File: src/rtl/ttpu_pkg.sv
// Shared types for the TTPU processing-unit scheduler: fp16 word, scheduler states,
// operand pair payload and the fp16 quiet-NaN used for aborted results.
package ttpu_pkg;

  typedef logic [15:0] fp16_t;

  typedef enum logic [1:0] {
    IDLE  = 2'd0,
    ISSUE = 2'd1,
    WAIT  = 2'd2,
    RESP  = 2'd3
  } pu_sched_state_t;

  typedef struct packed {
    fp16_t a;
    fp16_t b;
  } operand_t;

  localparam fp16_t FP16_QNAN = 16'h7E00;

endpackage

File: src/rtl/pu_scheduler_if.sv
// Requester-side bus of pu_scheduler: per-requester operand handshake plus the
// tagged result strobe. master = requesters/consumer, slave = scheduler.
interface pu_scheduler_if #(
  parameter int unsigned NUM_REQ = 4
) ();
  import ttpu_pkg::*;

  localparam int unsigned ID_W = $clog2(NUM_REQ);

  logic [NUM_REQ-1:0]  req_valid;
  fp16_t [NUM_REQ-1:0] req_a;
  fp16_t [NUM_REQ-1:0] req_b;
  logic [NUM_REQ-1:0]  req_ready;

  logic                rsp_valid;
  logic [ID_W-1:0]     rsp_id;
  fp16_t               rsp_data;
  logic                rsp_err;

  modport master (
    output req_valid, req_a, req_b,
    input  req_ready, rsp_valid, rsp_id, rsp_data, rsp_err
  );

  modport slave (
    input  req_valid, req_a, req_b,
    output req_ready, rsp_valid, rsp_id, rsp_data, rsp_err
  );

endinterface

File: src/rtl/rr_arbiter.sv
// Combinational round-robin pick: first asserted request at or after ptr, wrapping
// to the lowest index. Produces one-hot grant, its index and an any-request flag.
module rr_arbiter #(
  parameter  int unsigned NUM_REQ = 4,
  localparam int unsigned ID_W    = $clog2(NUM_REQ)
) (
  input  logic [NUM_REQ-1:0] req,
  input  logic [ID_W-1:0]    ptr,
  output logic [NUM_REQ-1:0] grant,
  output logic [ID_W-1:0]    idx,
  output logic               any
);

  // First pass covers [ptr, NUM_REQ-1]; second pass supplies the wrapped winner.
  always_comb begin
    grant = '0;
    idx   = '0;
    any   = 1'b0;
    for (int unsigned i = 0; i < NUM_REQ; i++) begin
      if (!any && req[i] && (ID_W'(i) >= ptr)) begin
        any      = 1'b1;
        idx      = ID_W'(i);
        grant[i] = 1'b1;
      end
    end
    for (int unsigned i = 0; i < NUM_REQ; i++) begin
      if (!any && req[i]) begin
        any      = 1'b1;
        idx      = ID_W'(i);
        grant[i] = 1'b1;
      end
    end
  end

endmodule

File: src/rtl/pu_scheduler.sv
// Round-robin scheduler sharing one fp16 processing_unit between NUM_REQ requesters.
// Optional WAIT timeout with qNaN/err result is enabled by defining PU_TIMEOUT_EN.
module pu_scheduler
  import ttpu_pkg::*;
#(
  parameter int unsigned NUM_REQ        = 4,
  parameter int unsigned TIMEOUT_CYCLES = 64
) (
  input  logic              clk,
  input  logic              reset,
  pu_scheduler_if.slave     bus,
  output logic              pu_start,
  output fp16_t             pu_a,
  output fp16_t             pu_b,
  input  fp16_t             pu_P,
  input  logic              pu_ready,
  output logic              busy
);

  localparam int unsigned ID_W = $clog2(NUM_REQ);

  generate
    if (NUM_REQ < 2 || NUM_REQ > 16) begin : g_bad_num_req
      $error("pu_scheduler: NUM_REQ must be within 2..16");
    end
    if (TIMEOUT_CYCLES < 1) begin : g_bad_timeout
      $error("pu_scheduler: TIMEOUT_CYCLES must be at least 1");
    end
  endgenerate

  pu_sched_state_t    state;
  logic [ID_W-1:0]    ptr;
  logic [ID_W-1:0]    id_q;
  operand_t           op_q;
  logic [NUM_REQ-1:0] grant;
  logic [ID_W-1:0]    grant_idx;
  logic               grant_any;

  rr_arbiter #(.NUM_REQ(NUM_REQ)) u_arb (
    .req   (bus.req_valid),
    .ptr   (ptr),
    .grant (grant),
    .idx   (grant_idx),
    .any   (grant_any)
  );

  // Acceptance is only offered in IDLE and never while reset is asserted.
  assign bus.req_ready = (state == IDLE && reset) ? grant : '0;
  assign pu_a          = op_q.a;
  assign pu_b          = op_q.b;

`ifdef PU_TIMEOUT_EN
  localparam int unsigned TMO_W = $clog2(TIMEOUT_CYCLES + 1);
  logic [TMO_W-1:0] wait_cnt;
`else
  assign bus.rsp_err = 1'b0;
`endif

  always_ff @(posedge clk or negedge reset) begin
    if (!reset) begin
      state         <= IDLE;
      ptr           <= '0;
      id_q          <= '0;
      op_q          <= '0;
      pu_start      <= 1'b0;
      busy          <= 1'b0;
      bus.rsp_valid <= 1'b0;
      bus.rsp_id    <= '0;
      bus.rsp_data  <= '0;
`ifdef PU_TIMEOUT_EN
      bus.rsp_err   <= 1'b0;
      wait_cnt      <= '0;
`endif
    end else begin
      pu_start      <= 1'b0;
      bus.rsp_valid <= 1'b0;
      unique case (state)
        IDLE: begin
          if (grant_any) begin
            op_q.a   <= bus.req_a[grant_idx];
            op_q.b   <= bus.req_b[grant_idx];
            id_q     <= grant_idx;
            pu_start <= 1'b1;
            busy     <= 1'b1;
            state    <= ISSUE;
          end
        end
        ISSUE: begin
`ifdef PU_TIMEOUT_EN
          wait_cnt <= '0;
`endif
          state <= WAIT;
        end
        WAIT: begin
          if (pu_ready) begin
            bus.rsp_data  <= pu_P;
            bus.rsp_id    <= id_q;
            bus.rsp_valid <= 1'b1;
`ifdef PU_TIMEOUT_EN
            bus.rsp_err   <= 1'b0;
`endif
            state         <= RESP;
          end
`ifdef PU_TIMEOUT_EN
          // Give up after TIMEOUT_CYCLES consecutive WAIT cycles without completion.
          else if (wait_cnt == TMO_W'(TIMEOUT_CYCLES - 1)) begin
            bus.rsp_data  <= FP16_QNAN;
            bus.rsp_id    <= id_q;
            bus.rsp_valid <= 1'b1;
            bus.rsp_err   <= 1'b1;
            state         <= RESP;
          end else begin
            wait_cnt <= wait_cnt + TMO_W'(1);
          end
`endif
        end
        RESP: begin
          ptr   <= (id_q == ID_W'(NUM_REQ - 1)) ? '0 : id_q + ID_W'(1);
          busy  <= 1'b0;
          state <= IDLE;
        end
        default: begin
          busy  <= 1'b0;
          state <= IDLE;
        end
      endcase
    end
  end

endmodule

File: src/flat_wrapper.sv
// flat-port wrapper written by rule: the top's interface ports become plain ports
module pu_scheduler_flat import ttpu_pkg::*;
#(
  parameter int unsigned NUM_REQ        = 4,
  parameter int unsigned TIMEOUT_CYCLES = 64
)
  (clk, reset, pu_start, pu_a, pu_b, pu_P, pu_ready, busy, bus_req_valid, bus_req_a, bus_req_b, bus_req_ready, bus_rsp_valid, bus_rsp_id, bus_rsp_data, bus_rsp_err);
  pu_scheduler_if #(.NUM_REQ(NUM_REQ)) bus_i ();
  input  logic clk;
  input  logic reset;
  output logic pu_start;
  output fp16_t pu_a;
  output fp16_t pu_b;
  input  fp16_t pu_P;
  input  logic pu_ready;
  output logic busy;
  input wire logic [$bits(bus_i.req_valid)-1:0] bus_req_valid;
  input wire logic [$bits(bus_i.req_a)-1:0] bus_req_a;
  input wire logic [$bits(bus_i.req_b)-1:0] bus_req_b;
  output wire logic [$bits(bus_i.req_ready)-1:0] bus_req_ready;
  output wire logic [$bits(bus_i.rsp_valid)-1:0] bus_rsp_valid;
  output wire logic [$bits(bus_i.rsp_id)-1:0] bus_rsp_id;
  output wire logic [$bits(bus_i.rsp_data)-1:0] bus_rsp_data;
  output wire logic [$bits(bus_i.rsp_err)-1:0] bus_rsp_err;
  assign bus_i.req_valid = bus_req_valid;
  assign bus_i.req_a = bus_req_a;
  assign bus_i.req_b = bus_req_b;
  assign bus_req_ready = bus_i.req_ready;
  assign bus_rsp_valid = bus_i.rsp_valid;
  assign bus_rsp_id = bus_i.rsp_id;
  assign bus_rsp_data = bus_i.rsp_data;
  assign bus_rsp_err = bus_i.rsp_err;
  pu_scheduler #(.NUM_REQ(NUM_REQ), .TIMEOUT_CYCLES(TIMEOUT_CYCLES)) u_core (.clk(clk), .reset(reset), .bus(bus_i), .pu_start(pu_start), .pu_a(pu_a), .pu_b(pu_b), .pu_P(pu_P), .pu_ready(pu_ready), .busy(busy));
endmodule
File: config.mk
export PLATFORM = ihp-sg13g2
export DESIGN_NAME = pu_scheduler_flat
export DESIGN_NICKNAME = d
export VERILOG_FILES = /design/src/rtl/ttpu_pkg.sv /design/src/rtl/pu_scheduler_if.sv /design/src/rtl/rr_arbiter.sv /design/src/rtl/pu_scheduler.sv /design/src/flat_wrapper.sv
export SDC_FILE = /design/constraint.sdc
export NUM_CORES = 1
export LEC_CHECK = 0
export CAP_MARGIN = 20
export CORE_UTILIZATION = 38
export CTS_CLUSTER_SIZE = 5
export DETAILED_ROUTE_END_ITERATION = 10
export DONT_BUFFER_PORTS = 1
export GPL_TIMING_DRIVEN = 0
export SYNTH_ARGS = -nofsm -noshare
export SYNTH_HDL_FRONTEND = slang
export SYNTH_HIERARCHICAL = 1
export SYNTH_SLANG_ARGS = --single-unit
File: constraint.sdc
create_clock -name clk -period 1.81 [get_ports clk]
set_input_delay 0 -clock clk [delete_from_list [all_inputs] [get_ports clk]]
set_output_delay 0 -clock clk [all_outputs]
set_load 0.03 [all_outputs]
File: ihp-sg13g2_excerpts/config.mk
# Excerpt of ihp-sg13g2/config.mk
# The design's config.mk overrides what is set with ?=.
export DONT_USE_CELLS += \
sg13g2_lgcp_1 \
sg13g2_sighold \
sg13g2_slgcp_1 \
sg13g2_dfrbp_2
export IO_PLACER_V ?= Metal2
export IO_PLACER_H ?= Metal3
export MIN_ROUTING_LAYER    ?= Metal2
export MAX_ROUTING_LAYER    ?= Metal5
File: ihp-sg13g2_excerpts/tech.lef
# Excerpt of ihp-sg13g2/lef/sg13g2_tech.lef
LAYER Metal2
  TYPE ROUTING ;
  DIRECTION VERTICAL ;
  PITCH 0.48 ;
  WIDTH 0.20 ;
END Metal2
LAYER Metal3
  TYPE ROUTING ;
  DIRECTION HORIZONTAL ;
  PITCH 0.42 ;
  WIDTH 0.20 ;
END Metal3
LAYER Metal4
  TYPE ROUTING ;
  DIRECTION VERTICAL ;
  PITCH 0.48 ;
  WIDTH 0.20 ;
END Metal4
LAYER Metal5
  TYPE ROUTING ;
  DIRECTION HORIZONTAL ;
  PITCH 0.42 ;
  WIDTH 0.20 ;
END Metal5
# Excerpt of ihp-sg13g2/lef/sg13g2_stdcell.lef
SITE CoreSite
  CLASS CORE ;
  SIZE 0.48 BY 3.78 ;
END CoreSite
File: ihp-sg13g2_excerpts/setRC.tcl
# Excerpt of ihp-sg13g2/setRC.tcl
# Resistance in kohm and capacitance in pF, per um of wire. Final timing uses extracted values instead.
set_layer_rc -layer Metal2 -resistance 2.53519E-03 -capacitance 1.69121E-04
set_layer_rc -layer Metal3 -resistance 1.54329E-03 -capacitance 1.82832E-04
set_layer_rc -layer Metal4 -resistance 6.31424E-04 -capacitance 1.66454E-04
set_layer_rc -layer Metal5 -resistance 6.84051E-04 -capacitance 8.57431E-05
set_wire_rc -signal -resistance 2.07259E-03 -capacitance 1.73072E-04
set_wire_rc -clock -resistance 2.48603E-03 -capacitance 1.44812E-04
File: ihp-sg13g2_excerpts/cells.lib
/* Excerpt of the cell library that the flow read, with its values unchanged. Cells: for some kinds
   of gate, the type with the most instances after synthesis. It also covers part of the worst setup
   path after layout. Some of that path's arcs have their delay table, with only the index points
   near the path's slews and loads. Of an arc's conditions, only those that set its delay on the
   path are kept. Everything else is left out. */
/* ihp-sg13g2/lib/sg13g2_stdcell_typ_1p20V_25C.lib */
library (sg13g2_stdcell_typ_1p20V_25C) {
  delay_model : table_lookup;
  capacitive_load_unit (1,pf);
  leakage_power_unit : "1pW";
  time_unit : "1ns";
  voltage_unit : "1V";
  input_threshold_pct_fall : 50;
  input_threshold_pct_rise : 50;
  nom_temperature : 25;
  nom_voltage : 1.2;
  output_threshold_pct_fall : 50;
  output_threshold_pct_rise : 50;
  slew_lower_threshold_pct_fall : 20;
  slew_lower_threshold_pct_rise : 20;
  slew_upper_threshold_pct_fall : 80;
  slew_upper_threshold_pct_rise : 80;
  operating_conditions (sg13g2_stdcell_typ_1p20V_25C) {
    process : 1;
    temperature : 25;
    voltage : 1.2;
  }
  lu_table_template (TIMING_DELAY_7x7ds1) {
    variable_1 : input_net_transition;
    variable_2 : total_output_net_capacitance;
  }
  cell (sg13g2_a21oi_1) {
    area : 9.072;
    cell_leakage_power : 114.477;
    pin (Y) {
      direction : "output";
      function : "!((A1*A2)+B1)";
      timing () {
        related_pin : "A2";
        timing_sense : negative_unate;
        timing_type : combinational;
        cell_fall (TIMING_DELAY_7x7ds1) {
          index_1 ("0.0186, 0.0966");
          index_2 ("0.001, 0.0234");
          values ( \
            "0.0437264, 0.138243", \
            "0.0725252, 0.175583" \
          );
        }
      }
    }
    pin (A1) {
      direction : "input";
      capacitance : 0.00301392;
    }
    pin (A2) {
      direction : "input";
      capacitance : 0.00304949;
    }
    pin (B1) {
      direction : "input";
      capacitance : 0.00287829;
    }
  }
  cell (sg13g2_buf_16) {
    area : 45.36;
    pin (X) {
      direction : "output";
      function : "A";
      timing () {
        related_pin : "A";
        timing_sense : positive_unate;
        timing_type : combinational;
        cell_rise (TIMING_DELAY_7x7ds1) {
          index_1 ("0.0186, 0.0966, 0.174");
          index_2 ("0.001, 0.3744");
          values ( \
            "0.0559696, 0.129942", \
            "0.09361, 0.168776", \
            "0.118026, 0.195208" \
          );
        }
      }
    }
    pin (A) {
      direction : "input";
      capacitance : 0.0170499;
    }
  }
  cell (sg13g2_dfrbpq_1) {
    area : 48.9888;
    cell_leakage_power : 510.516;
    pin (Q) {
      direction : "output";
      function : "IQ";
      timing () {
        related_pin : "CLK";
        timing_sense : non_unate;
        timing_type : rising_edge;
        cell_fall (TIMING_DELAY_7x7ds1) {
          index_1 ("0.0186, 0.0966");
          index_2 ("0.001, 0.0234, 0.039");
          values ( \
            "0.154285, 0.209118, 0.243731", \
            "0.191894, 0.246853, 0.281603" \
          );
        }
      }
    }
    pin (CLK) {
      direction : "input";
      capacitance : 0.00276968;
    }
    pin (D) {
      direction : "input";
      capacitance : 0.00141962;
    }
    pin (RESET_B) {
      direction : "input";
      capacitance : 0.00508666;
    }
    ff (IQ,IQN) {
      clear : "RESET_B'";
      clocked_on : "CLK";
      next_state : "D";
    }
  }
  cell (sg13g2_mux2_1) {
    area : 18.144;
    cell_leakage_power : 246.339;
    pin (X) {
      direction : "output";
      function : "(!S*A0)+(S*A1)";
      timing () {
        related_pin : "A0";
        timing_sense : positive_unate;
        timing_type : combinational;
        cell_fall (TIMING_DELAY_7x7ds1) {
          index_1 ("0.0186, 0.0966");
          index_2 ("0.001, 0.0234");
          values ( \
            "0.0971854, 0.171616", \
            "0.128783, 0.204304" \
          );
        }
      }
    }
    pin (A0) {
      direction : "input";
      capacitance : 0.00278055;
    }
    pin (A1) {
      direction : "input";
      capacitance : 0.00288461;
    }
    pin (S) {
      direction : "input";
      capacitance : 0.00505031;
    }
  }
  cell (sg13g2_mux4_1) {
    area : 38.1024;
    pin (X) {
      direction : "output";
      function : "(A0*(!S0*!S1))+(A1*(S0*!S1))+(A2*(!S0*S1))+(A3*(S0*S1))";
      timing () {
        related_pin : "S0";
        timing_sense : negative_unate;
        timing_type : combinational;
        when : "(A2 * !A3 * S1)";
        cell_fall (TIMING_DELAY_7x7ds1) {
          index_1 ("0.174, 0.3294");
          index_2 ("0.001, 0.0234");
          values ( \
            "0.259685, 0.3404", \
            "0.296848, 0.377372" \
          );
        }
      }
    }
    pin (A0) {
      direction : "input";
      capacitance : 0.0027824;
    }
    pin (A1) {
      direction : "input";
      capacitance : 0.00275974;
    }
    pin (A2) {
      direction : "input";
      capacitance : 0.00278105;
    }
    pin (A3) {
      direction : "input";
      capacitance : 0.00284281;
    }
    pin (S0) {
      direction : "input";
      capacitance : 0.00824878;
    }
    pin (S1) {
      direction : "input";
      capacitance : 0.00501805;
    }
  }
  cell (sg13g2_nand2_2) {
    area : 10.8864;
    pin (Y) {
      direction : "output";
      function : "!(A*B)";
      timing () {
        related_pin : "A";
        timing_sense : negative_unate;
        timing_type : combinational;
        cell_rise (TIMING_DELAY_7x7ds1) {
          index_1 ("0.0966, 0.174");
          index_2 ("0.001, 0.0468");
          values ( \
            "0.0389719, 0.129352", \
            "0.0479238, 0.162963" \
          );
        }
      }
    }
    pin (A) {
      direction : "input";
      capacitance : 0.00559162;
    }
    pin (B) {
      direction : "input";
      capacitance : 0.00571313;
    }
  }
  cell (sg13g2_nor3_2) {
    area : 16.3296;
    pin (Y) {
      direction : "output";
      function : "!(A+B+C)";
      timing () {
        related_pin : "A";
        timing_sense : negative_unate;
        timing_type : combinational;
        cell_rise (TIMING_DELAY_7x7ds1) {
          index_1 ("0.0186, 0.0966");
          index_2 ("0.001, 0.0468");
          values ( \
            "0.0698204, 0.274513", \
            "0.0948904, 0.301871" \
          );
        }
      }
    }
    pin (A) {
      direction : "input";
      capacitance : 0.00575969;
    }
    pin (B) {
      direction : "input";
      capacitance : 0.0057518;
    }
    pin (C) {
      direction : "input";
      capacitance : 0.00557185;
    }
  }
  cell (sg13g2_o21ai_1) {
    area : 9.072;
    cell_leakage_power : 126.64;
    pin (Y) {
      direction : "output";
      function : "!((A1+A2)*B1)";
    }
    pin (A1) {
      direction : "input";
      capacitance : 0.00337155;
    }
    pin (A2) {
      direction : "input";
      capacitance : 0.0033406;
    }
    pin (B1) {
      direction : "input";
      capacitance : 0.00320963;
    }
  }
}
# Use of the excerpt's cells after synthesis
[synth_cell_usage] lib_cell="dfrbpq_1" count=59 area_um2=2890.3
[synth_cell_usage] lib_cell="mux2_1" count=52 area_um2=943.5
[synth_cell_usage] lib_cell="mux4_1" count=32 area_um2=1219.3
[synth_cell_usage] lib_cell="a21oi_1" count=9 area_um2=81.6
[synth_cell_usage] lib_cell="o21ai_1" count=9 area_um2=81.6
[synth_cell_usage] lib_cell="buf_16" count=5 area_um2=226.8
[synth_cell_usage] lib_cell="nand2_2" count=3 area_um2=32.7
[synth_cell_usage] lib_cell="types not in the excerpt (17)" count=49 area_um2=495.3
[synth_cell_usage] lib_cell="total" count=218 area_um2=5971.2

# Worst setup path after layout, arc by arc
# Extracted parasitics: loads include the wires, and delays are computed at the effective capacitance, not at the whole load.
[layout_launch] path_kind="flip-flop to flip-flop" launch_clock_arrival_ns=0.3251
[layout_arcs] lib_cell="dfrbpq_1" pins="CLK -> Q" edges="rise -> fall" wire_delay_in_ns=0.0000 input_slew_ns=0.0313 fanout=4 load_cap_pF=0.0281 cell_delay_ns=0.2254
[layout_arcs] lib_cell="buf_16" pins="A -> X" edges="fall -> fall" wire_delay_in_ns=0.0003 input_slew_ns=0.0917 fanout=3 load_cap_pF=0.0120 cell_delay_ns=0.0998
[layout_arcs] lib_cell="buf_1" pins="A -> X" edges="fall -> fall" wire_delay_in_ns=0.0001 input_slew_ns=0.0208 fanout=8 load_cap_pF=0.0378 cell_delay_ns=0.1405
[layout_arcs] lib_cell="nand2_2" pins="A -> Y" edges="fall -> rise" wire_delay_in_ns=0.0009 input_slew_ns=0.1220 fanout=2 load_cap_pF=0.0126 cell_delay_ns=0.0668
[layout_arcs] lib_cell="a21oi_1" pins="A2 -> Y" edges="rise -> fall" wire_delay_in_ns=0.0001 input_slew_ns=0.0522 fanout=1 load_cap_pF=0.0069 cell_delay_ns=0.0822
[layout_arcs] lib_cell="nor3_2" pins="A -> Y" edges="fall -> rise" wire_delay_in_ns=0.0001 input_slew_ns=0.0626 fanout=1 load_cap_pF=0.0188 cell_delay_ns=0.1638
[layout_arcs] lib_cell="buf_16" pins="A -> X" edges="rise -> rise" wire_delay_in_ns=0.0002 input_slew_ns=0.1502 fanout=6 load_cap_pF=0.1058 cell_delay_ns=0.1310
[layout_arcs] lib_cell="buf_16" pins="A -> X" edges="rise -> rise" wire_delay_in_ns=0.0029 input_slew_ns=0.0440 fanout=3 load_cap_pF=0.0370 cell_delay_ns=0.0752
[layout_arcs] lib_cell="buf_2" pins="A -> X" edges="rise -> rise" wire_delay_in_ns=0.0002 input_slew_ns=0.0240 fanout=8 load_cap_pF=0.0876 cell_delay_ns=0.1855
[layout_arcs] lib_cell="mux4_1" pins="S0 -> X" edges="rise -> fall" wire_delay_in_ns=0.0012 input_slew_ns=0.1839 fanout=1 load_cap_pF=0.0091 cell_delay_ns=0.2913
[layout_arcs] lib_cell="mux2_1" pins="A0 -> X" edges="fall -> fall" wire_delay_in_ns=0.0001 input_slew_ns=0.0572 fanout=1 load_cap_pF=0.0058 cell_delay_ns=0.1290
[layout_capture] arrival_ns=1.9219 required_time_ns=2.0169 path_slack_ns=0.0950

==> flow_metrics.env <==
export IMPL_status="finished with violations"
export IMPL_violations="fanout limit"
export IMPL_grt_usage_pct=8.27
export IMPL_htree_num_levels=4
export IMPL_nets=564
export IMPL_rows=32
export IMPL_cp_cell_sequence="buf_16 > buf_1 > nand2_2 > a21oi_1 > nor3_2 > buf_16 > buf_16 > buf_2 > mux4_1 > mux2_1"
export IMPL_slew_violations=0
export IMPL_hold_path_class="input port to flip-flop"
export IMPL_n_antenna_cell=0
export IMPL_ant_nets=0
export IMPL_yosysMostFrequentCell="dfrbpq_1"
export IMPL_cts_clk_slew_worst_paths_ns=0.03
export IMPL_core_um2=15100
export IMPL_crit_fanout=8
export IMPL_numCtsBuffers=17
export IMPL_power_leakage_nw=492
export IMPL_relSlewSlack_pct=89.6
export IMPL_hold_depth=5
export IMPL_areaGrowthSynthToFinish_pct=51.8
export IMPL_drcViolationCount=0
export IMPL_drt_initial_drc_count=184
export IMPL_drv_fanout=1
export IMPL_cts_tree="done"
export IMPL_utilization_pct=60.1
export IMPL_synth_top_area_share_pct=48.4
export IMPL_yosys_cell_types_count=24
export IMPL_grt_ovfl_total=0
export IMPL_min_to="u_core/pu_a[6]"
export IMPL_timing_rr_end="u_core/pu_b[9]"
export IMPL_portBuffers=0
export IMPL_io_pin_count=209
export IMPL_startpoint_type="flip-flop"
export IMPL_die_h_um=160
export IMPL_r2r_slack_ns=0.1
export IMPL_fin_cells=416
export IMPL_dp_hpwl_um=10400
export IMPL_vias=2746
export IMPL_fin_skew_ns=0.00227
export IMPL_cp_slowest_cell="mux4_1"
export IMPL_dr_pass1_iters=4
export IMPL_cap_violations=0
export IMPL_synth_area_um2=5970
export IMPL_period_needed_ns=1.71
export IMPL_crit_arrival_ns=1.92
export IMPL_dp_cells=231
export IMPL_grt_max_degree=60
export IMPL_setup_violations=0
export IMPL_reg2regPathDepth=10
export IMPL_end_kind="flip-flop"
export IMPL_insertion_delay_ns=0.33
export IMPL_syn_inst=218
export IMPL_hold_viol_final=0
export IMPL_synth_common_cells="dfrbpq_1 (59), mux2_1 (52), mux4_1 (32)"
export IMPL_synth_seq_cells=59
export IMPL_crit_top_cell="buf_16"
export IMPL_path_delay_family="buffers and inverters"
export IMPL_synthFlopType="dfrbpq_1"
export IMPL_clock_sinks=59
export IMPL_synth_avg_cell_area_um2=27.4
export IMPL_routabilityCongestion=0.629
export IMPL_required_ns=2.02
export IMPL_fmax_mhz=583
export IMPL_synth_area_leaders="dfrbpq_1 (48%), mux4_1 (20%), mux2_1 (16%), buf_16 (3.8%), buf_8 (1.6%)"
export IMPL_yosysWarnings=5
export IMPL_synth_area_leader_cell="dfrbpq_1"
export IMPL_max_vdd_ir_drop_uv=10500
export IMPL_clockRootBuffer="buf_4"
export IMPL_initial_core_util_pct=39.6
export IMPL_wl_per_cell_um=44.5
export IMPL_synth_yosys_seq_area_share_pct=48.4
export IMPL_hp_start="bus_req_valid[1]"
export IMPL_dieArea_um2=25700
export IMPL_timing_final_crit_share_pct=94.8
export IMPL_tightestPinTransition_ns=0.260
export IMPL_cts_setup_buffers=0
export IMPL_synth_net_count=369
export IMPL_antenna_found_initial=0
export IMPL_rr_startpoint="u_core/ptr[1]"
export IMPL_routed_wl_um=18500
export IMPL_viasPerCell=6.60
export IMPL_critPathKind="flip-flop to flip-flop"
export IMPL_fp_dieW_um=160
export IMPL_num_tap_cells=0
export IMPL_critPathBufInv=5
export IMPL_grt_first_pass_wirelength_um=22500
export IMPL_cts_max_path_buffers=2
export IMPL_cpPeakStageDelay_ns=0.29
export IMPL_power_density_nw_per_um2=770
export IMPL_drive_gt1_share_pct=10.6
export IMPL_grt_pass1_vias=2603
[cell type report]
type,instances,area (um^2)
buffer,16,410
tie,1,7.26
sequential,59,2890
clock buffer,17,392
fill,657,6030
multi-input combinational,134,2630
timing repair buffer,176,2670
clock inverter,5,27.2
inverter,8,43.5
[routing by layer]
metal   part of all wire [%]  vias up  GRT usage [%]  routed length (um)
Metal4                   4.3        0          0.159                 789
Metal3                    45       96           13.9                8340
Metal1                     -     1295              -                   -
Metal2                    51     1355           19.7                9380
Metal5                     0        -              0                   0
[sequential cells by signal (all words and copies together), names as in the netlist]
name / count
u_core/bus.rsp_valid: 1
u_core/id_q: 2
u_core/bus.rsp_id: 2
u_core/bus.rsp_data: 16
u_core/pu_a: 16
u_core/ptr: 2
u_core/pu_start: 1
u_core/busy: 1
u_core/state: 2
u_core/pu_b: 16
[worst max-delay path by stage]
stage | to | from | cells past startpoint | slack (ns)
CTS | u_core/pu_a[2] | u_core/ptr[1] | 10 | 0.006
global placement | u_core/pu_b[8] | u_core/ptr[1] | 8 | 0.40
global route | u_core/pu_b[9] | u_core/ptr[1] | 10 | -0.01
detailed placement | u_core/pu_a[2] | u_core/ptr[1] | 10 | -0.15
floorplan | u_core/pu_a[10] | u_core/ptr[1] | 8 | 0.51
finish | u_core/pu_b[9] | u_core/ptr[1] | 10 | 0.1
[power breakdown]
| group | internal (mW) | switching [mW] |
|---|---|---|
| sequential | 2.69 | 0.899 |
| combinational | 1.60 | 0.740 |
| clock | 0.672 | 0.383 |
| total | 4.96 | 2.02 |
[tightest hold or removal path, stage by stage]
cell and delay (ns):
nor2_1 0.04, nand2_1 0.06, nand2_2 0.07, buf_8 0.08, mux2_1 0.09
[what timing repair did]
action	CTS	global route
hold buffers	101	51
setup endpoints to repair	23	25
gates resized for setup	3	5
endpoints found under the hold margin	109	32
[cells by family after synthesis]
family                    count (synthesis)  synth area share [%]
DFF                                      59                  48.4
other                                     1                 0.122
buffers and inverters                    24                  7.60
AOI/OAI and AO/OA                        19                  2.98
and+or+nand+nor                          29                  4.19
xor gates and xnor gates                  2                 0.486
muxes                                    84                  36.2
[layout by cell type (no fill, tap or decap), drive strengths merged, types with 2 or more instances in the layout]
| cell | instances |
|---|---|
| and2 | 6 |
| nand2 | 12 |
| o21ai | 9 |
| nor2 | 5 |
| nand2b | 2 |
| inv | 13 |
| mux2 | 52 |
| buf | 57 |
| a21oi | 9 |
| mux4 | 32 |
| nor3 | 2 |
| dfrbpq | 59 |
| dlygate4sd3 | 152 |
[metrics by stage]
| step | hold slack [ns] | setup slack (ns) | total power [mW] | TNS, ns | cell area, um^2 |
|---|---|---|---|---|---|
| 6_report | 0.0735 | 0.0950 | 6.98 | 0 | 9070 |
| 5_1_grt | 0.0862 | -0.0103 | 7.27 | -0.0126 | 9070 |
| 4_1_cts | -0.0538 | 0.00635 | 6.88 | 0 | 8140 |
| 3_5_place_dp | 0.125 | -0.146 | 5.63 | -2.83 | 6070 |
| 3_3_place_gp | 0.124 | 0.404 | 5.52 | 0 | 5970 |
| 2_1_floorplan | 0.0970 | 0.508 | 5.19 | 0 | 5970 |
No activity file was read; power rests on OpenSTA's default activity.
